Note: the PDK is modified. The flow below ran on ASAP7 with modified .lib files, in which the cells' delays, pin capacitances and power were randomly rescaled. The results are therefore not those of the original ASAP7. The other PDK files (.lef, .gds, wire RC) are unchanged.

==> config.mk <==
export PLATFORM = asap7
export DESIGN_NAME = adc_scan_ctrl_flat
export DESIGN_NICKNAME = d
export VERILOG_FILES = /design/src/rtl/adc_scan_ctrl_if.sv /design/src/rtl/adc_scan_ctrl.sv /design/src/flat_wrapper.sv
export SDC_FILE = /design/constraint.sdc
export NUM_CORES = 1
export LEC_CHECK = 0
export BUFFER_PORTS_ARGS = -buffer_cell BUFx4_ASAP7_75t_R
export CORE_ASPECT_RATIO = 1.1
export CORE_MARGIN = 1
export CORE_UTILIZATION = 25
export CORNER = TC
export CTS_CLUSTER_SIZE = 10
export DETAILED_ROUTE_END_ITERATION = 8
export SLEW_MARGIN = 5
export SYNTH_ARGS = -nofsm -noshare
export SYNTH_HDL_FRONTEND = slang
export SYNTH_SLANG_ARGS = --single-unit
export TC_NLDM_LIB_FILES = /design/modified/asap7sc7p5t_AO_RVT_TT_nldm_211120.lib /design/modified/asap7sc7p5t_INVBUF_RVT_TT_nldm_220122.lib /design/modified/asap7sc7p5t_OA_RVT_TT_nldm_211120.lib /design/modified/asap7sc7p5t_SIMPLE_RVT_TT_nldm_211120.lib /design/modified/asap7sc7p5t_SEQ_RVT_TT_nldm_220123.lib
export TNS_END_PERCENT = 100
==> constraint.sdc <==
# times in ps, capacitances in fF
create_clock -name clk_50 -period 540 [get_ports clk_50]
set_clock_uncertainty 15 [all_clocks]
set_input_delay 81 -clock clk_50 [delete_from_list [all_inputs] [get_ports clk_50]]
set_output_delay 81 -clock clk_50 [all_outputs]
set_load 1 [all_outputs]
==> src/rtl/adc_scan_ctrl_if.sv <==
// adc_scan_ctrl_if: serial link between the scan controller (master) and the ADC (slave).
interface adc_scan_ctrl_if;
    logic adc_cs_n;
    logic adc_sck;
    logic din;
    logic dout;
    modport master (output adc_cs_n, adc_sck, din, input dout);
    modport slave (input adc_cs_n, adc_sck, din, output dout);
endinterface

==> src/rtl/adc_scan_ctrl.sv <==
// adc_scan_ctrl: scans ADC channels 5/6/7 and derives a 3-bit line pattern; define ADC_HYST_EN for hysteretic pattern bits.
module adc_scan_ctrl #(
    parameter int SCK_DIV = 2,
    parameter int HYST = 16
) (
    input  logic clk_50,
    input  logic rst,
    input  logic scan_en,
    input  logic [11:0] thr,
    adc_scan_ctrl_if.master adc,
    output logic [11:0] d_out_ch5,
    output logic [11:0] d_out_ch6,
    output logic [11:0] d_out_ch7,
    output logic [2:0] pattern,
    output logic sample_valid,
    output logic busy
);
    typedef enum logic [1:0] {IDLE, SETUP, SHIFT, HOLD} state_t;
    state_t state, state_n;
    logic [7:0] cnt, cnt_n;
    logic ph, ph_n;
    logic [3:0] k, k_n;
    logic [10:0] shreg;
    logic [1:0] ch, prev;
    logic disc;
    logic tick, sample, last, wr;
    logic cs_n_n, sck_n, din_n;
    logic [2:0] add;
    logic [11:0] res;
`ifdef ADC_HYST_EN
    localparam bit HYS_ON = 1'b1;
`else
    localparam bit HYS_ON = 1'b0;
`endif
    localparam logic [12:0] HB = HYS_ON ? 13'(HYST) : 13'd0;
    logic [12:0] thr_sum, thr_hi, thr_lo;
    assign thr_sum = {1'b0, thr} + HB;
    assign thr_hi = thr_sum > 13'd4095 ? 13'd4095 : thr_sum;
    assign thr_lo = {1'b0, thr} < HB ? 13'd0 : {1'b0, thr} - HB;
    function automatic logic pbit(input logic [11:0] v, input logic old, input logic [12:0] hi, input logic [12:0] lo);
        return {1'b0, v} > hi || (HYS_ON && {1'b0, v} >= lo && old);
    endfunction
    assign tick = cnt == 8'(SCK_DIV - 1);
    assign sample = state == SHIFT && ph && tick;
    assign last = sample && k == 4'd15;
    assign wr = last && !disc;
    assign res = {shreg, adc.dout};
    assign add = 3'd5 + {1'b0, ch};
    always_comb begin
        state_n = state;
        cnt_n = tick ? 8'd0 : cnt + 8'd1;
        ph_n = ph;
        k_n = k;
        case (state)
            IDLE: begin
                cnt_n = 8'd0;
                state_n = scan_en ? SETUP : IDLE;
            end
            SETUP: begin
                ph_n = 1'b0;
                k_n = 4'd0;
                state_n = tick ? SHIFT : SETUP;
            end
            SHIFT: if (tick) begin
                ph_n = !ph;
                k_n = ph ? k + 4'd1 : k;
                state_n = ph && k == 4'd15 ? HOLD : SHIFT;
            end
            default: state_n = !tick ? HOLD : scan_en ? SETUP : IDLE;
        endcase
        // pins are registered from the next-state view so they change glitch-free with the state
        cs_n_n = !(state_n == SETUP || state_n == SHIFT);
        sck_n = !(state_n == SHIFT && !ph_n);
        din_n = state_n != SHIFT ? 1'b0 : k_n == 4'd2 ? add[2] : k_n == 4'd3 ? add[1] : k_n == 4'd4 ? add[0] : 1'b0;
    end
    always_ff @(posedge clk_50) begin
        if (rst) begin
            state <= IDLE;
            cnt <= '0;
            ph <= 1'b0;
            k <= '0;
            shreg <= '0;
            ch <= '0;
            prev <= '0;
            disc <= 1'b1;
            adc.adc_cs_n <= 1'b1;
            adc.adc_sck <= 1'b1;
            adc.din <= 1'b0;
            d_out_ch5 <= '0;
            d_out_ch6 <= '0;
            d_out_ch7 <= '0;
            pattern <= '0;
            sample_valid <= 1'b0;
            busy <= 1'b0;
        end else begin
            state <= state_n;
            cnt <= cnt_n;
            ph <= ph_n;
            k <= k_n;
            adc.adc_cs_n <= cs_n_n;
            adc.adc_sck <= sck_n;
            adc.din <= din_n;
            busy <= state_n != IDLE;
            if (sample) shreg <= res[10:0];
            if (state == IDLE && scan_en) begin
                ch <= '0;
                disc <= 1'b1;
            end
            // the ADC returns the channel addressed one frame earlier
            if (last) begin
                ch <= ch == 2'd2 ? 2'd0 : ch + 2'd1;
                prev <= ch;
                disc <= 1'b0;
            end
            if (wr && prev == 2'd0) d_out_ch5 <= res;
            if (wr && prev == 2'd1) d_out_ch6 <= res;
            if (wr && prev == 2'd2) d_out_ch7 <= res;
            if (wr && prev == 2'd2)
                pattern <= {pbit(d_out_ch5, pattern[2], thr_hi, thr_lo), pbit(d_out_ch6, pattern[1], thr_hi, thr_lo), pbit(res, pattern[0], thr_hi, thr_lo)};
            sample_valid <= wr && prev == 2'd2;
        end
    end
endmodule

==> src/flat_wrapper.sv <==
// flat-port wrapper written by rule: the top's interface ports become plain ports
module adc_scan_ctrl_flat 
#(
    parameter int SCK_DIV = 2,
    parameter int HYST = 16
)
  (clk_50, rst, scan_en, thr, d_out_ch5, d_out_ch6, d_out_ch7, pattern, sample_valid, busy, adc_adc_cs_n, adc_adc_sck, adc_din, adc_dout);
  adc_scan_ctrl_if adc_i ();
  input  logic clk_50;
  input  logic rst;
  input  logic scan_en;
  input  logic [11:0] thr;
  output logic [11:0] d_out_ch5;
  output logic [11:0] d_out_ch6;
  output logic [11:0] d_out_ch7;
  output logic [2:0] pattern;
  output logic sample_valid;
  output logic busy;
  output wire logic [$bits(adc_i.adc_cs_n)-1:0] adc_adc_cs_n;
  output wire logic [$bits(adc_i.adc_sck)-1:0] adc_adc_sck;
  output wire logic [$bits(adc_i.din)-1:0] adc_din;
  input wire logic [$bits(adc_i.dout)-1:0] adc_dout;
  assign adc_adc_cs_n = adc_i.adc_cs_n;
  assign adc_adc_sck = adc_i.adc_sck;
  assign adc_din = adc_i.din;
  assign adc_i.dout = adc_dout;
  adc_scan_ctrl #(.SCK_DIV(SCK_DIV), .HYST(HYST)) u_core (.clk_50(clk_50), .rst(rst), .scan_en(scan_en), .thr(thr), .adc(adc_i), .d_out_ch5(d_out_ch5), .d_out_ch6(d_out_ch6), .d_out_ch7(d_out_ch7), .pattern(pattern), .sample_valid(sample_valid), .busy(busy));
endmodule
==> asap7_excerpts/config.mk <==
# Excerpt of asap7/config.mk
# A value set with ?= is a default, which the design's own settings replace.
export DONT_USE_CELLS          = *x1p*_ASAP7* *xp*_ASAP7*
export DONT_USE_CELLS          += SDF* ICG*
export IO_PLACER_H             ?= M4
export IO_PLACER_V             ?= M5
export PLACE_DENSITY ?= 0.60
export MIN_ROUTING_LAYER       ?= M2
export MIN_CLK_ROUTING_LAYER   ?= M4
export MAX_ROUTING_LAYER       ?= M7
==> asap7_excerpts/tech.lef <==
# Excerpt of asap7/lef/asap7_tech_1x_201209.lef
LAYER M2
  TYPE ROUTING ;
  DIRECTION HORIZONTAL ;
  WIDTH 0.018 ;
  PITCH 0.045 0.036 ;
END M2
LAYER M3
  TYPE ROUTING ;
  DIRECTION VERTICAL ;
  PITCH 0.036 ;
  WIDTH 0.018 ;
END M3
LAYER M4
  TYPE ROUTING ;
  DIRECTION HORIZONTAL ;
  PITCH 0.048 ;
  WIDTH 0.024 ;
END M4
LAYER M5
  TYPE ROUTING ;
  DIRECTION VERTICAL ;
  PITCH 0.048 ;
  WIDTH 0.024 ;
END M5
LAYER M6
  TYPE ROUTING ;
  DIRECTION HORIZONTAL ;
  PITCH 0.064 ;
  WIDTH 0.032 ;
END M6
LAYER M7
  TYPE ROUTING ;
  DIRECTION VERTICAL ;
  PITCH 0.064 ;
  WIDTH 0.032 ;
  TYPE ROUTING ;
  DIRECTION VERTICAL ;
END M7
# Excerpt of asap7/lef/asap7sc7p5t_28_R_1x_220121a.lef
SITE asap7sc7p5t
  CLASS CORE ;
  SIZE 0.054 BY 0.270 ;
END asap7sc7p5t
==> asap7_excerpts/setRC.tcl <==
# Excerpt of asap7/setRC.tcl
# Resistance in kohm and capacitance in fF, per um of wire. Final timing uses extracted values instead.
set_layer_rc -layer M2 -resistance 4.62311E-02 -capacitance 1.84542E-01
set_layer_rc -layer M3 -resistance 3.63251E-02 -capacitance 1.53955E-01
set_layer_rc -layer M4 -resistance 2.03083E-02 -capacitance 1.89434E-01
set_layer_rc -layer M5 -resistance 1.93005E-02 -capacitance 1.71593E-01
set_layer_rc -layer M6 -resistance 1.18619E-02 -capacitance 1.76146E-01
set_layer_rc -layer M7 -resistance 1.25311E-02 -capacitance 1.47030E-01
set_wire_rc -signal -resistance 3.23151E-02 -capacitance 1.73323E-01
set_wire_rc -clock -resistance 5.13971E-02 -capacitance 1.44549E-01
==> asap7_excerpts/modified/cells.lib <==
/* modified .lib (not the original values) */
/* Excerpt of the modified library that the flow read. Cells: for some kinds of gate, the type with
   the most total area after synthesis of run 1. It also covers part of the worst setup path after
   layout of run 1. Delay tables are given for some arcs of that path, cut to the rows and columns
   near its slews and loads. Where several tables fit an arc's edges, the slowest sets its delay;
   tables that set no delay on this path are left out. Further tables are examples, with their first
   few index points only. Units and nominal conditions, the same in each file, are given once.
   Everything else is left out. */
/* /design/modified/asap7sc7p5t_AO_RVT_TT_nldm_211120.lib (modified) */
library (asap7sc7p5t_AO_RVT_TT_nldm_211120) {
  delay_model : table_lookup;
  capacitive_load_unit (1,ff);
  leakage_power_unit : "1pW";
  time_unit : "1ps";
  voltage_unit : "1V";
  nom_voltage : 0.7;
  lu_table_template (delay_template_7x7_x1) {
    variable_1 : input_net_transition;
    variable_2 : total_output_net_capacitance;
  }
  cell (AO21x1_ASAP7_75t_R) {
    area : 0.08748;
    leakage_power () {
      value : 114.053;
    }
    pin (Y) {
      direction : output;
      function : "(A1 * A2) + (B)";
      max_capacitance : 46.08;
      timing () {
        related_pin : "A1";
        timing_sense : positive_unate;
        timing_type : combinational;
        cell_rise (delay_template_7x7_x1) {
          index_1 ("5, 10");
          index_2 ("0.72, 1.44, 2.88");
          values ( \
            "15.4822, 18.521, 24.0427", \
            "16.511, 19.5483, 25.0649" \
          );
        }
      }
    }
    pin (A1) {
      direction : input;
      capacitance : 0.505983;
    }
    pin (A2) {
      direction : input;
      capacitance : 0.518718;
    }
    pin (B) {
      direction : input;
      capacitance : 0.519371;
    }
  }
}
/* /design/modified/asap7sc7p5t_INVBUF_RVT_TT_nldm_220122.lib (modified) */
library (asap7sc7p5t_INVBUF_RVT_TT_nldm_211120) {
  lu_table_template (delay_template_7x7_x1) {
    variable_1 : input_net_transition;
    variable_2 : total_output_net_capacitance;
  }
  cell (BUFx2_ASAP7_75t_R) {
    area : 0.0729;
    leakage_power () {
      value : 66.8487;
    }
    pin (Y) {
      direction : output;
      function : "A";
      max_capacitance : 92.16;
      timing () {
        related_pin : "A";
        timing_sense : positive_unate;
        timing_type : combinational;
        cell_rise (delay_template_7x7_x1) {
          index_1 ("5, 10, 20");
          index_2 ("1.44, 2.88");
          values ( \
            "13.1971, 15.7809", \
            "14.5824, 17.1119", \
            "17.0999, 19.6466" \
          );
        }
      }
    }
    pin (A) {
      direction : input;
      capacitance : 0.603735;
    }
  }
  cell (INVx1_ASAP7_75t_R) {
    area : 0.04374;
    leakage_power () {
      value : 27.1142;
    }
    pin (Y) {
      direction : output;
      function : "!A";
      max_capacitance : 46.08;
      timing () {
        related_pin : "A";
        timing_sense : negative_unate;
        timing_type : combinational;
        cell_rise (delay_template_7x7_x1) {
          index_1 ("5, 10, 20");
          index_2 ("0.72, 1.44, 2.88");
          values ( \
            "4.90408, 6.98729, 11.0586", \
            "6.17655, 8.24729, 12.2922", \
            "8.23117, 10.8407, 15.0269" \
          );
        }
      }
    }
    pin (A) {
      direction : input;
      capacitance : 0.675722;
    }
  }
}
/* /design/modified/asap7sc7p5t_OA_RVT_TT_nldm_211120.lib (modified) */
library (asap7sc7p5t_OA_RVT_TT_nldm_211120) {
  lu_table_template (delay_template_7x7_x1) {
    variable_1 : input_net_transition;
    variable_2 : total_output_net_capacitance;
  }
  power_lut_template (power_template_7x7_x1) {
    variable_1 : input_transition_time;
    variable_2 : total_output_net_capacitance;
  }
  cell (OA211x2_ASAP7_75t_R) {
    area : 0.11664;
    leakage_power () {
      value : 115.666;
    }
    pin (Y) {
      direction : output;
      function : "(A1 * B * C) + (A2 * B * C)";
      max_capacitance : 92.16;
      timing () {
        related_pin : "B";
        timing_sense : positive_unate;
        timing_type : combinational;
        when : "(A1 * A2 * C)";
        cell_fall (delay_template_7x7_x1) {
          index_1 ("20, 40, 80");
          index_2 ("1.44, 2.88, 5.76");
          values ( \
            "32.51, 35.7688, 40.9799", \
            "38.6595, 41.8752, 47.1276", \
            "49.9427, 53.2475, 58.4779" \
          );
        }
      }
      internal_power () {
        related_pin : "C";
        when : "(!A1 * A2 * B)";
        rise_power (power_template_7x7_x1) {
          index_1 ("5, 10, 20");
          index_2 ("1.44, 2.88, 5.76");
          values ( \
            "0.16603, 0.171484, 0.178452", \
            "0.164291, 0.169868, 0.177314", \
            "0.163053, 0.168202, 0.1752" \
          );
        }
      }
    }
    pin (A1) {
      direction : input;
      capacitance : 0.522258;
    }
    pin (A2) {
      direction : input;
      capacitance : 0.553092;
    }
    pin (B) {
      direction : input;
      capacitance : 0.421379;
    }
    pin (C) {
      direction : input;
      capacitance : 0.432766;
    }
  }
}
/* /design/modified/asap7sc7p5t_SIMPLE_RVT_TT_nldm_211120.lib (modified) */
library (asap7sc7p5t_SIMPLE_RVT_TT_nldm_211120) {
  lu_table_template (delay_template_7x7_x1) {
    variable_1 : input_net_transition;
    variable_2 : total_output_net_capacitance;
  }
  power_lut_template (power_template_7x7_x1) {
    variable_1 : input_transition_time;
    variable_2 : total_output_net_capacitance;
  }
  cell (AND2x2_ASAP7_75t_R) {
    area : 0.08748;
    leakage_power () {
      value : 73.3951;
    }
    pin (Y) {
      direction : output;
      function : "(A * B)";
      max_capacitance : 92.16;
    }
    pin (A) {
      direction : input;
      capacitance : 0.565491;
    }
    pin (B) {
      direction : input;
      capacitance : 0.615797;
    }
  }
  cell (AND4x1_ASAP7_75t_R) {
    area : 0.10206;
    pin (Y) {
      direction : output;
      function : "(A * B * C * D)";
      max_capacitance : 46.08;
      timing () {
        related_pin : "D";
        timing_sense : positive_unate;
        timing_type : combinational;
        cell_rise (delay_template_7x7_x1) {
          index_1 ("20, 40, 80");
          index_2 ("11.52, 23.04, 46.08");
          values ( \
            "55.8093, 88.1429, 152.632", \
            "57.739, 90.0749, 154.568", \
            "60.9438, 93.311, 157.78" \
          );
        }
      }
    }
    pin (A) {
      direction : input;
      capacitance : 0.695705;
    }
    pin (B) {
      direction : input;
      capacitance : 0.64645;
    }
    pin (C) {
      direction : input;
      capacitance : 0.642686;
    }
    pin (D) {
      direction : input;
      capacitance : 0.664301;
    }
  }
  cell (MAJx2_ASAP7_75t_R) {
    area : 0.13122;
    leakage_power () {
      value : 161.246;
    }
    pin (Y) {
      direction : output;
      function : "(A * B) + (A * C) + (B * C)";
      max_capacitance : 92.16;
      timing () {
        related_pin : "A";
        timing_sense : positive_unate;
        timing_type : combinational;
        cell_rise (delay_template_7x7_x1) {
          index_1 ("5, 10, 20");
          index_2 ("1.44, 2.88, 5.76");
          values ( \
            "20.9342, 24.649, 30.9563", \
            "22.3593, 26.0666, 32.3736", \
            "25.4841, 29.1769, 35.4831" \
          );
        }
      }
    }
    pin (A) {
      direction : input;
      capacitance : 0.687261;
    }
    pin (B) {
      direction : input;
      capacitance : 1.29687;
    }
    pin (C) {
      direction : input;
      capacitance : 1.10286;
    }
  }
  cell (NAND2x1_ASAP7_75t_R) {
    area : 0.08748;
    leakage_power () {
      value : 48.3548;
    }
    pin (Y) {
      direction : output;
      function : "(!A) + (!B)";
      max_capacitance : 46.08;
      timing () {
        related_pin : "B";
        timing_sense : negative_unate;
        timing_type : combinational;
        cell_fall (delay_template_7x7_x1) {
          index_1 ("40, 80, 160");
          index_2 ("0.72, 1.44, 2.88");
          values ( \
            "15.0973, 19.7721, 27.1055", \
            "18.6979, 25.0238, 35.1239", \
            "22.5461, 31.1461, 45.0043" \
          );
        }
      }
      internal_power () {
        related_pin : "B";
        rise_power (power_template_7x7_x1) {
          index_1 ("5, 10");
          index_2 ("0.72, 1.44, 2.88");
          values ( \
            "0.197773, 0.20564, 0.212012", \
            "0.189992, 0.196156, 0.203286" \
          );
        }
      }
    }
    pin (A) {
      direction : input;
      capacitance : 0.871361;
    }
    pin (B) {
      direction : input;
      capacitance : 0.871491;
    }
  }
  cell (NOR2x1_ASAP7_75t_R) {
    area : 0.08748;
    leakage_power () {
      value : 53.3408;
    }
    pin (Y) {
      direction : output;
      function : "(!A * !B)";
      max_capacitance : 46.08;
    }
    pin (A) {
      direction : input;
      capacitance : 1.24169;
    }
    pin (B) {
      direction : input;
      capacitance : 1.2613;
    }
  }
  cell (NOR2x2_ASAP7_75t_R) {
    area : 0.1458;
    pin (Y) {
      direction : output;
      function : "(!A * !B)";
      max_capacitance : 92.16;
      timing () {
        related_pin : "A";
        timing_sense : negative_unate;
        timing_type : combinational;
        cell_rise (delay_template_7x7_x1) {
          index_1 ("40, 80, 160");
          index_2 ("2.88, 5.76");
          values ( \
            "27.925, 37.258", \
            "35.2512, 46.9281", \
            "44.0988, 59.8237" \
          );
        }
      }
    }
    pin (A) {
      direction : input;
      capacitance : 2.39418;
    }
    pin (B) {
      direction : input;
      capacitance : 2.54303;
    }
  }
  cell (OR3x1_ASAP7_75t_R) {
    area : 0.08748;
    leakage_power () {
      value : 99.7744;
    }
    pin (Y) {
      direction : output;
      function : "(A) + (B) + (C)";
      max_capacitance : 46.08;
    }
    pin (A) {
      direction : input;
      capacitance : 0.573764;
    }
    pin (B) {
      direction : input;
      capacitance : 0.53647;
    }
    pin (C) {
      direction : input;
      capacitance : 0.536748;
    }
  }
  cell (OR5x1_ASAP7_75t_R) {
    area : 0.11664;
    pin (Y) {
      direction : output;
      function : "(A) + (B) + (C) + (D) + (E)";
      max_capacitance : 46.08;
      timing () {
        related_pin : "E";
        timing_sense : positive_unate;
        timing_type : combinational;
        cell_fall (delay_template_7x7_x1) {
          index_1 ("10, 20, 40");
          index_2 ("2.88, 5.76, 11.52");
          values ( \
            "45.5028, 54.7545, 70.7541", \
            "46.9722, 56.2225, 72.2369", \
            "49.4947, 58.7438, 74.7521" \
          );
        }
      }
    }
    pin (A) {
      direction : input;
      capacitance : 0.501161;
    }
    pin (B) {
      direction : input;
      capacitance : 0.455577;
    }
    pin (C) {
      direction : input;
      capacitance : 0.453966;
    }
    pin (D) {
      direction : input;
      capacitance : 0.454577;
    }
    pin (E) {
      direction : input;
      capacitance : 0.490766;
    }
  }
  cell (XNOR2x2_ASAP7_75t_R) {
    area : 0.16038;
    leakage_power () {
      value : 196.326;
    }
    pin (Y) {
      direction : output;
      function : "(A * B) + (!A * !B)";
      max_capacitance : 92.16;
      timing () {
        related_pin : "A";
        timing_sense : positive_unate;
        timing_type : combinational;
        when : "B";
        cell_rise (delay_template_7x7_x1) {
          index_1 ("5, 10");
          index_2 ("1.44, 2.88, 5.76");
          values ( \
            "24.5785, 28.7265, 35.8499", \
            "25.8744, 30.0219, 37.1467" \
          );
        }
      }
    }
    pin (A) {
      direction : input;
      capacitance : 1.06019;
    }
    pin (B) {
      direction : input;
      capacitance : 1.02498;
    }
  }
}
/* /design/modified/asap7sc7p5t_SEQ_RVT_TT_nldm_220123.lib (modified) */
library (asap7sc7p5t_SEQ_RVT_TT_nldm_220123) {
  lu_table_template (delay_template_7x7) {
    variable_1 : input_net_transition;
    variable_2 : total_output_net_capacitance;
  }
  power_lut_template (passive_power_template_7x1) {
    variable_1 : input_transition_time;
  }
  cell (DFFHQNx1_ASAP7_75t_R) {
    area : 0.2916;
    leakage_power () {
      value : 232.034;
    }
    pin (QN) {
      direction : output;
      function : "IQN";
      max_capacitance : 46.08;
      timing () {
        related_pin : "CLK";
        timing_sense : non_unate;
        timing_type : rising_edge;
        cell_rise (delay_template_7x7) {
          index_1 ("20, 40");
          index_2 ("2.88, 5.76");
          values ( \
            "45.2806, 54.5954", \
            "49.0667, 58.3785" \
          );
        }
      }
    }
    pin (CLK) {
      direction : input;
      capacitance : 0.602915;
      internal_power () {
        when : "(!D * !QN)";
        fall_power (passive_power_template_7x1) {
          index_1 ("5, 10, 20");
          values ( \
            "0.52793, 0.524773, 0.519346" \
          );
        }
      }
    }
    pin (D) {
      direction : input;
      capacitance : 0.709704;
    }
    ff (IQN,IQNN) {
      clocked_on : "CLK";
      next_state : "!D";
    }
  }
}
(results with the modified .lib)
# The excerpt's cells in the synthesized netlist of run 1
[synth_cell_usage] cell_type="DFFHQNx1" count=75 total_area_um2=21.870
[synth_cell_usage] cell_type="OA211x2" count=54 total_area_um2=6.299
[synth_cell_usage] cell_type="NAND2x1" count=64 total_area_um2=5.599
[synth_cell_usage] cell_type="INVx1" count=72 total_area_um2=3.149
[synth_cell_usage] cell_type="BUFx2" count=28 total_area_um2=2.041
[synth_cell_usage] cell_type="XNOR2x2" count=11 total_area_um2=1.764
[synth_cell_usage] cell_type="OR3x1" count=17 total_area_um2=1.487
[synth_cell_usage] cell_type="MAJx2" count=10 total_area_um2=1.312
[synth_cell_usage] cell_type="AND2x2" count=13 total_area_um2=1.137
[synth_cell_usage] cell_type="AO21x1" count=11 total_area_um2=0.962
[synth_cell_usage] cell_type="NOR2x1" count=11 total_area_um2=0.962
[synth_cell_usage] cell_type="AND4x1" count=8 total_area_um2=0.816
[synth_cell_usage] cell_type="OR5x1" count=4 total_area_um2=0.467
[synth_cell_usage] cell_type="NOR2x2" count=2 total_area_um2=0.292
[synth_cell_usage] cell_type="other types (21)" count=91 total_area_um2=11.227
[synth_cell_usage] cell_type="total" count=471 total_area_um2=59.384

# Slew, load and delay along the final worst setup path of run 1
# Loads are pin plus wire capacitance. Wire resistance can move a delay away from a plain table lookup.
[layout_launch] kind="register -> register" launch_clock_arrival_ps=50.6
[layout_path_arcs] cell_type="DFFHQNx1" pins="CLK -> QN" edges="rise -> rise" wire_delay_in_ps=0.0 input_transition_ps=22.3 fanout=5 output_load_fF=4.00 arc_delay_ps=49.1
[layout_path_arcs] cell_type="NAND2x1" pins="A -> Y" edges="rise -> fall" wire_delay_in_ps=0.5 input_transition_ps=33.7 fanout=1 output_load_fF=0.57 arc_delay_ps=13.8
[layout_path_arcs] cell_type="OR5x1" pins="E -> Y" edges="fall -> fall" wire_delay_in_ps=0.0 input_transition_ps=13.7 fanout=8 output_load_fF=7.50 arc_delay_ps=59.0
[layout_path_arcs] cell_type="NOR2x2" pins="A -> Y" edges="fall -> rise" wire_delay_in_ps=2.3 input_transition_ps=52.2 fanout=7 output_load_fF=5.47 arc_delay_ps=39.0
[layout_path_arcs] cell_type="AND4x1" pins="D -> Y" edges="rise -> rise" wire_delay_in_ps=0.5 input_transition_ps=47.5 fanout=22 output_load_fF=18.91 arc_delay_ps=74.9
[layout_path_arcs] cell_type="NAND2x1" pins="B -> Y" edges="rise -> fall" wire_delay_in_ps=9.4 input_transition_ps=133.6 fanout=1 output_load_fF=0.69 arc_delay_ps=20.9
[layout_path_arcs] cell_type="OA211x2" pins="B -> Y" edges="fall -> fall" wire_delay_in_ps=0.1 input_transition_ps=30.5 fanout=1 output_load_fF=0.87 arc_delay_ps=34.4
[layout_capture] t_arrival_ps=354.7 required_time_ps=571.8 path_slack_ps=217.0

(results with the modified .lib)
==> flow_summary.json, run 1 <==
{
  "cts_hold_buf": 0,
  "cp_max_fo": 22,
  "min_period_ps": 323,
  "first_pass_iters": 4,
  "cts_num_sinks": 75,
  "p_int_mw": 0.192,
  "port_buffers": 59,
  "startpoint_type": "register",
  "finalCritPeriodShare_pct": 59.8,
  "post_cts_resized": 0,
  "grtUsagem2_pct": 11.6,
  "timing.slew.headroom_pct": 58.3,
  "synthTopCellsByCount": "75 x DFFHQNx1, 72 x INVx1, 64 x NAND2x1, 54 x OA211x2, 28 x BUFx2",
  "synth_top_cell_area_share_pct": 36.8,
  "die_x_um": 16.7,
  "grt_setup_unrepaired": "no",
  "synth.net_count": 487,
  "ant_nets": 0,
  "seq_area_frac_synth_pct": 36.8,
  "synth_ff_type": "DFFHQNx1",
  "final_nets": 527,
  "ys_top_cells_by_area": "DFFHQNx1 37%, OA211x2 11%, NAND2x1 9.4%",
  "cellPowerDensity_mw_per_mm2": 4170,
  "cts_setup_buffers": 0,
  "cts-root-buf": "BUFx4",
  "seqPwrFrac_pct": 53.9,
  "synth_area_um2": 59.4,
  "ir_worst_vdd_uv": 1400,
  "worstPathArrival_ps": 355,
  "setup_viol": 0,
  "placed_area_um2": 66.5,
  "post_drt_via_cell_ratio": 6.57,
  "pwr-share-clk_pct": 37.7,
  "grt_max_degree": 42,
  "p_sw_mw": 0.0921,
  "coreArea_um2": 233,
  "p_sw_share_pct": 32.4,
  "synth_cells": 471,
  "grt_pass1_wl_um": 2010,
  "maxCapViolCount": 0,
  "synth_warnings": 1,
  "hp-class": "reg -> reg",
  "num_antenna_cells": 0,
  "path_clk_slew_ps": 22,
  "avgSynthCellArea_um2": 0.126,
  "place_inst": 618,
  "die-height_um": 18.2,
  "drive_gt1_share_pct": 40.3,
  "stdcell_area_um2": 68.0,
  "finalMaxSlewViolations": 0,
  "drt-wirelength-per-cell_um": 2.00,
  "synth_most_common_cell": "DFFHQNx1",
  "drt_wl_total_um": 1270,
  "synthToLayoutAreaGrowth_pct": 14.6,
  "outcome": "finished, final reports clean",
  "io_pins": 60,
  "p_total_mw": 0.284,
  "use_m4_pct": 2.27,
  "start_util_pct": 25.5,
  "grt_util_m3_pct": 10.3,
  "p_comb_share_pct": 8.4,
  "overflow": 0,
  "grt_use_total_pct": 5.19,
  "busiest_layer": "M2",
  "critical_path_required_ps": 572,
  "ys_seq_elements": 75,
  "dp_hpwl_um": 961,
  "synth_top_area_cell": "DFFHQNx1",
  "layoutNonFillerInstCount": 634,
  "clk_latency_ps": 51,
  "cts_inserted_buffers": 9,
  "power_leakage_nw": 50.8,
  "num_vias": 4166,
  "timing.fmax_mhz": 3100,
  "htree_levels": 3,
  "gp_congestion": 0.543,
  "dieArea_um2": 303,
  "row_count": 59,
  "async_reset_ff_share_pct": 0,
  "criticalPathCategory": "reg -> reg",
  "fillCellCount": 1089,
  "drc": 0,
  "end_kind": "register",
  "drt_iter0_drc": 125,
  "grt_pass1_vias": 3895,
  "finalHoldViolCount": 0,
  "cts_tree": "done",
  "setup_tns_ps": 0,
  "worst_pin_slew_ps": 134,
  "clk_path_buf_depth": 2,
  "ys_types": 35
}
## sequential cells by signal, indices dropped and copies added (netlist names), 2 cells and up
register / cells
u_core.d_out_ch7: 12
u_core.pattern: 3
u_core.prev: 2
u_core.shreg: 11
u_core.k: 4
u_core.ch: 2
u_core.d_out_ch6: 12
u_core.state: 2
u_core.cnt: 8
u_core.d_out_ch5: 12
## per-stage QoR
stage,util [%],hold WS (ps),setup slack (ps)
final,29.2,31.0,217
after CTS,29.2,30.8,227
after global routing,29.2,34.1,212
after global placement,28.5,30.8,235
after detailed placement,28.5,31.0,230
after floorplan,-,28.9,255
## cells in the final DEF (no fill, tap or decap), types with 3 or more instances in the layout
master,synthesis,routed
AO221x1,5,5
AND2x2,13,13
INVx5,0,3
AO21x1,11,11
BUFx4,0,68
XNOR2x2,11,11
INVx1,72,72
OR5x1,4,4
AND3x1,12,12
OAI21x1,7,7
AO22x1,3,3
MAJx2,10,10
XOR2x2,10,10
OA211x2,54,54
OR2x2,11,11
AOI22x1,5,5
AND4x1,8,8
OA22x2,6,6
OR3x1,17,17
DFFHQNx1,75,75
NOR2x1,11,11
OA21x2,10,10
AO32x1,4,4
NAND2x1,64,64
## logic make-up (layout without fill, tap and decap cells)
kind of cell             after synthesis  after routing  share of synthesized area, %
AO/OA/AOI/OAI                        113            113                          22.9
XOR/XNOR                              21             21                          5.67
adder cells (fa/ha/maj)               10             10                          2.21
buffers and inverters                103            148                          9.48
flip-flops                            75             75                          36.8
AND/OR/NAND/NOR                      149            149                          23.0
## final timing paths
kind | startpoint | endpoint | slack [ps] | cells past startpoint
max | u_core.cnt[4] | u_core.d_out_ch6[9] | 217 | 6
min | u_core.pattern[0] | u_core.pattern[0] | 31 | 2
max reg2reg | u_core.cnt[4] | u_core.d_out_ch6[9] | 217 | 6
min reg2reg | u_core.pattern[0] | u_core.pattern[0] | 31 | 2
## power by group through the flow
| stage | registers (mW) | logic (mW) | clock network, mW |
|---|---|---|---|
| global route | 0.153 | 0.0252 | 0.113 |
| floorplan | 0.159 | 0.0182 | 0 |
| finish | 0.153 | 0.0238 | 0.107 |
| CTS | 0.153 | 0.0240 | 0.108 |
| global placement | 0.159 | 0.0238 | 0 |
| detailed placement | 0.159 | 0.0239 | 0 |
## metal layers
metal  share of wire, %  vias up  wire (um)
M2                   40     2221        509
M1                    -     1679          -
M7                    0        -          0
M6                    0        0          0
M4                  8.9       40        113
M3                   49      226        615
M5                  2.2        0         28
## critical path, stage by stage (launching register included)
cell and delay [ps]:
DFFHQNx1 49, NAND2x1 14, OR5x1 59, NOR2x2 39, AND4x1 75, NAND2x1 21, OA211x2 34
## layout make-up
type,instances,area [um2],area share [%]
multi-input combinational,293,31.9,46.9
sequential,75,21.9,32.1
timing repair buffer,60,6.11,8.98
tap,118,3.44,5.06
inverter,72,3.15,4.63
clock buffer,10,0.991,1.46
clock inverter,6,0.583,0.857
(Power assumes the default switching activity.)
==> run 2, diff against run 1 <==
Clock period 540 ps to 280 ps, I/O delays scaled along.
(results with the modified .lib)
==> run 2 against run 1 <==
- setup slack got worse by 210 ps
- core utilization increased by 0.73 points
- combinational power increased by 110%
- cell area increased by 2.5%
- largest cell class unchanged
- clock-buffer cell count unchanged
- critical path depth increased by 1
- sequential share of layout area decreased by 0.78 points
- worst hold slack got worse by 28 ps
- final cell count increased by 2.8%
- highest routed layer unchanged
- sequential cell count unchanged
==> flow_summary.json, run 2 (synthesis gave the netlist of run 1 again) <==
{
  "reg.largest.list": "u_core.d_out_ch5 (12), u_core.d_out_ch6 (12), u_core.d_out_ch7 (12)",
  "clk_path_buf_depth": 2,
  "fillCellCount": 1060,
  "outcome": "finished, final reports clean",
  "final_nets": 546,
  "cellPowerDensity_mw_per_mm2": 7680,
  "cts_setup_buffers": 0,
  "drt-wirelength-per-cell_um": 1.98,
  "end_kind": "register",
  "finalHoldViolCount": 0,
  "hold_path_depth": 2,
  "grt_pass1_wl_um": 2020,
  "hp-class": "in -> reg",
  "r2r_setup_slack_ps": 9,
  "setup_tns_ps": 0,
  "die_x_um": 16.7,
  "p_sw_share_pct": 31.1,
  "r2r_cells": 7,
  "die-height_um": 18.2,
  "post_drt_via_cell_ratio": 6.55,
  "grt_setup_unrepaired": "no",
  "cts-root-buf": "BUFx4",
  "io_pins": 60,
  "cts_num_sinks": 75,
  "gp_congestion": 0.544,
  "maxCapViolCount": 0,
  "ant_nets": 0,
  "grt_pass1_vias": 3967,
  "cp_max_fo": 24,
  "drt_iter0_drc": 91,
  "min_period_ps": 271,
  "worstPathArrival_ps": 303,
  "htree_levels": 3,
  "p_total_mw": 0.536,
  "setup_viol": 0,
  "criticalPathCategory": "reg -> reg",
  "ir_worst_vdd_uv": 3540,
  "drc": 0,
  "power_leakage_nw": 52.7,
  "drive_gt1_share_pct": 42.3,
  "synthToLayoutAreaGrowth_pct": 17.4,
  "clk_latency_ps": 51,
  "dp_hpwl_um": 999,
  "seqPwrFrac_pct": 55.0,
  "layout_commonest_cell": "DFFHQNx1",
  "min_to": "u_core.ph",
  "post-route-util_pct": 29.9,
  "cts_hold_buf": 0,
  "dieArea_um2": 303,
  "timing.slew.headroom_pct": 78.9,
  "p_sw_mw": 0.167,
  "num_antenna_cells": 0,
  "r2r_start": "u_core.cnt[6]",
  "grt_use_total_pct": 5.23,
  "grt_max_degree": 31,
  "worst_pin_slew_ps": 67.5,
  "num_vias": 4271,
  "cts_tree": "done",
  "layout_common_cells": "75 x DFFHQNx1, 72 x INVx1, 68 x BUFx4",
  "first_pass_iters": 4,
  "p_int_mw": 0.369,
  "rr_endpoint": "u_core.d_out_ch5[9]",
  "pwr-share-clk_pct": 35.8,
  "timing.fmax_mhz": 3690,
  "finalMaxSlewViolations": 0,
  "port_buffers": 59,
  "drt_wl_total_um": 1290,
  "critical_path_required_ps": 311,
  "p_comb_share_pct": 9.2,
  "row_count": 59,
  "post_cts_resized": 0,
  "cts_inserted_buffers": 9,
  "finalCritPeriodShare_pct": 96.8,
  "path_clk_slew_ps": 22,
  "overflow": 0,
  "start_util_pct": 25.5,
  "hold_start": "rst",
  "startpoint_type": "register",
  "coreArea_um2": 233
}
## run 2: cell count changes in the layout (fill, tap and decap cells not counted)
cell | before | now
INVx4 | 1 | 3
BUFx3 | 1 | 17
BUFx6f | 0 | 3
INVx6 | 1 | 0
INVx5 | 3 | 1
## run 2: metal layers
metal,wire [um],GRT usage [%]
M7,0,0
M3,632,10.7
M6,0,0
M2,518,11.3
M5,26,0.865
M4,110,2.63
## run 2: how the worst max path moves through the flow
| stage | from | endpoint | slack (ps) | cells past startpoint |
|---|---|---|---|---|
| floorplan | u_core.k[1] | u_core.adc.adc_cs_n | 17 | 6 |
| global placement | u_core.k[2] | u_core.adc.adc_cs_n | 21 | 6 |
| detailed placement | u_core.k[2] | u_core.adc.adc_cs_n | 19 | 6 |
| CTS | u_core.cnt[6] | u_core.d_out_ch5[6] | 14 | 7 |
| global route | u_core.cnt[3] | u_core.d_out_ch7[10] | 4 | 7 |
| finish | u_core.cnt[6] | u_core.d_out_ch5[9] | 9 | 7 |
## run 2: power groups by stage
stage | Clock, mW | Sequential, mW | Combinational (mW)
3_3_place_gp | 0 | 0.307 | 0.0487
5_1_grt | 0.204 | 0.294 | 0.0521
3_5_place_dp | 0 | 0.307 | 0.0493
2_1_floorplan | 0 | 0.307 | 0.0350
4_1_cts | 0.195 | 0.295 | 0.0494
6_report | 0.192 | 0.294 | 0.0494
## run 2: worst max-delay path, stage by stage (launching register included)
cell and delay [ps]:
DFFHQNx1 47, NAND2x1 14, OR5x1 52, NOR2x2 35, AND4x2 30, BUFx6f 19
NAND2x1 14, OA211x2 30
## run 2: cell type report
cell class                 count  area, um2  area share [%]
clock buffer                  10      0.991            1.42
clock inverter                 5      0.437           0.627
inverter                      72       3.15            4.52
multi-input combinational    293       31.9            45.7
sequential                    75       21.9            31.4
tap                          118       3.44            4.94
timing repair buffer          79       7.95            11.4
## run 2: through the flow
stage	hold WS [ps]	area, um2	instances	worst slack (ps)
global placement	30.7	68.3	637	20.9
detailed placement	30.6	68.3	637	19.0
global route	1.45	69.7	652	4.22
CTS	2.65	69.7	652	14.5
finish	2.97	69.7	652	8.86
floorplan	28.9	59.4	471	17.4
==> run 3, diff against run 2 <==
Settings changed: ABC_AREA set to 1, CAP_MARGIN set to 20.
(results with the modified .lib)
==> run 3 against run 2 <==
- non-clock buffer count down 13
- global-route usage decreased by 0.47 points
- area after synthesis up 12%
- critical path type unchanged
- die area increased by 10%
- largest power group unchanged
- register-to-register slack improved by 8 ps
==> flow_summary.json, run 3 <==
{
  "regArea_um2": 21.9,
  "end_kind": "register",
  "critical_path_required_ps": 307,
  "p_comb_share_pct": 12.4,
  "setup_tns_ps": 0,
  "synthToLayoutAreaGrowth_pct": 13.6,
  "p_sw_share_pct": 30.8,
  "coreArea_um2": 264,
  "post_drt_via_cell_ratio": 6.00,
  "finalCritPeriodShare_pct": 94.0,
  "io_pins": 60,
  "drive_gt1_share_pct": 38.3,
  "path_clk_slew_ps": 20,
  "setup_viol": 0,
  "ys_top_cells_by_area": "DFFHQNx1 33%, AOI21x1 11%, AND2x2 7.2%",
  "r2r_cells": 8,
  "crit_path_top_delay_cell": "DFFHQNx1",
  "cpPeakStageDelay_ps": 44,
  "cp_cell_sequence": "INVx1 > AND2x2 > AND3x1 > AND4x2 > AND3x4 > INVx4 > NAND2x1 > AND2x2",
  "ys_types": 32,
  "fillCellCount": 1218,
  "criticalPathCategory": "reg -> reg",
  "grt_pass1_wl_um": 2020,
  "htree_levels": 3,
  "timing.fmax_mhz": 3800,
  "drt-wirelength-per-cell_um": 1.77,
  "hold_start": "rst",
  "synth_top_area_cell": "DFFHQNx1",
  "start_util_pct": 25.2,
  "layout_commonest_cell": "INVx1",
  "grt_pass1_vias": 4141,
  "async_reset_ff_share_pct": 0,
  "grt_setup_unrepaired": "no",
  "drt_iter0_drc": 82,
  "drt_wl_total_um": 1270,
  "first_pass_iters": 2,
  "seq_area_frac_synth_pct": 32.9,
  "cellPowerDensity_mw_per_mm2": 7430,
  "synth.net_count": 559,
  "hp-class": "in -> reg",
  "timing.slew.headroom_pct": 71.8,
  "worst_pin_slew_ps": 90.2,
  "outcome": "finished, final reports clean",
  "maxCapViolCount": 0,
  "overflow": 0,
  "cts_setup_buffers": 0,
  "gp_congestion": 0.547,
  "finalHoldViolCount": 0,
  "layoutNonFillerInstCount": 719,
  "drc": 0,
  "p_sw_mw": 0.173,
  "cts_inserted_buffers": 9,
  "finalMaxSlewViolations": 0,
  "ant_nets": 0,
  "num_vias": 4314,
  "min_period_ps": 263,
  "synth_most_common_cell": "INVx1",
  "p_int_mw": 0.387,
  "ys_seq_elements": 75,
  "synth_area_um2": 66.4,
  "cp_top_family": "simple AND/OR/NAND/NOR gates",
  "clk_path_buf_depth": 2,
  "layout_common_cells": "96 x INVx1, 75 x DFFHQNx1, 68 x BUFx4",
  "crit_path_start": "u_core.k[0]",
  "grt_max_degree": 27,
  "cpMostUsedCell": "AND2x2",
  "seqPwrFrac_pct": 53.7,
  "reg.largest.list": "u_core.d_out_ch5 (12), u_core.d_out_ch6 (12), u_core.d_out_ch7 (12)",
  "avgSynthCellArea_um2": 0.122,
  "cts_hold_buf": 0,
  "cp.depth": 8,
  "pwr-share-clk_pct": 33.9,
  "row_count": 63,
  "cts_num_sinks": 75,
  "post_cts_resized": 0,
  "synth_top_cell_area_share_pct": 32.9,
  "grt_use_total_pct": 4.76,
  "cts-root-buf": "BUFx4",
  "final_nets": 606,
  "place_inst": 705,
  "hold_path_depth": 2,
  "synth_warnings": 1,
  "startpoint_type": "register",
  "clk_latency_ps": 50,
  "cts_tree": "done",
  "port_buffers": 59,
  "power_leakage_nw": 54.1,
  "synthTopCellsByCount": "96 x INVx1, 75 x DFFHQNx1, 60 x AOI21x1, 55 x AND2x2, 30 x NAND2x1",
  "ir_worst_vdd_uv": 2510,
  "die-height_um": 19.1,
  "dieArea_um2": 335,
  "die_x_um": 17.5,
  "multi_input_area_um2": 37.3,
  "num_antenna_cells": 0,
  "cp_max_fo": 13,
  "worstPathArrival_ps": 290,
  "dp_hpwl_um": 1030,
  "synth_ff_type": "DFFHQNx1",
  "r2r_start": "u_core.k[0]",
  "cp.buffers_inverters": 2,
  "synth_cells": 543
}
==> run 3: changes by cell type after synthesis, sizes merged, moves of 8 or more <==
cell	before	now
MAJ	10	2
OAI21	7	21
OA21	10	27
XNOR2	11	0
AND2	13	77
AO21	11	20
AND3	12	29
OA211	54	1
NAND2	65	50
OR3	17	2
INV	72	99
AOI22	5	15
AOI21	2	60
==> run 3: cell families (layout without fill, tap and decap cells) <==
kind of cell | after synthesis | in the layout | synth area share, %
AOI/OAI and AO/OA | 158 | 158 | 27.7
xor gates and xnor gates | 3 | 3 | 0.725
adders and majority gates | 2 | 2 | 0.395
buffers and inverters | 129 | 179 | 10.8
DFF | 75 | 75 | 32.9
and+or+nand+nor | 176 | 176 | 27.4
==> run 3: power groups by stage <==
| stage | sequential, mW | combinational, mW | clock (mW) |
|---|---|---|---|
| after floorplan | 0.312 | 0.0559 | 0 |
| after global placement | 0.312 | 0.0700 | 0 |
| after detailed placement | 0.312 | 0.0698 | 0 |
| after CTS | 0.301 | 0.0702 | 0.194 |
| after global routing | 0.301 | 0.0741 | 0.202 |
| final | 0.301 | 0.0696 | 0.190 |
==> run 3: cell type report <==
| class | count | area share (%) |
|---|---|---|
| multi-input cells | 339 | 49.5 |
| flip-flops and latches | 75 | 29.0 |
| repair buffers | 66 | 8.88 |
| inverters | 99 | 5.88 |
| well taps | 126 | 4.87 |
| clock buffers | 12 | 1.62 |
| clock inverters | 2 | 0.232 |
==> run 3: worst paths after layout <==
kind                         end  slack, ps
min reg2reg        u_core.cnt[0]         32
min            u_core.pattern[0]         11
max reg2reg  u_core.d_out_ch6[0]         17
max          u_core.d_out_ch6[0]         17
==> run 3: metal layers <==
| layer | vias to the layer above | GRT usage, % | routed length, um | part of all wire (%) |
|---|---|---|---|---|
| M4 | 35 | 2.05 | 104 | 8.2 |
| M5 | 0 | 1.11 | 29 | 2.3 |
| M3 | 151 | 8.81 | 572 | 45 |
| M2 | 2297 | 11.4 | 564 | 44 |
| M6 | 0 | 0 | 0 | 0 |
| M1 | 1831 | - | - | - |
| M7 | - | 0 | 0 | 0 |
==> run 3: stage by stage <==
step                      util, %  hold slack, ps  cell area (um2)  total power [mW]  setup slack [ps]
after detailed placement     28.1            32.2             74.0             0.382              23.7
after global placement       28.1            31.3             74.0             0.382              23.8
after CTS                    28.6            9.10             75.4             0.565              19.5
after floorplan                 -            29.1             66.4             0.368              39.6
final                        28.6            10.6             75.4             0.560              16.9
after global routing         28.6            10.0             75.4             0.577              7.31
==> run 3: worst register-to-register path, stage by stage, from the launching register on <==
cell and delay, ps:
DFFHQNx1 44, INVx1 18, AND2x2 19, AND3x1 24, AND4x2 38, AND3x4 33
INVx4 26, NAND2x1 22, AND2x2 16
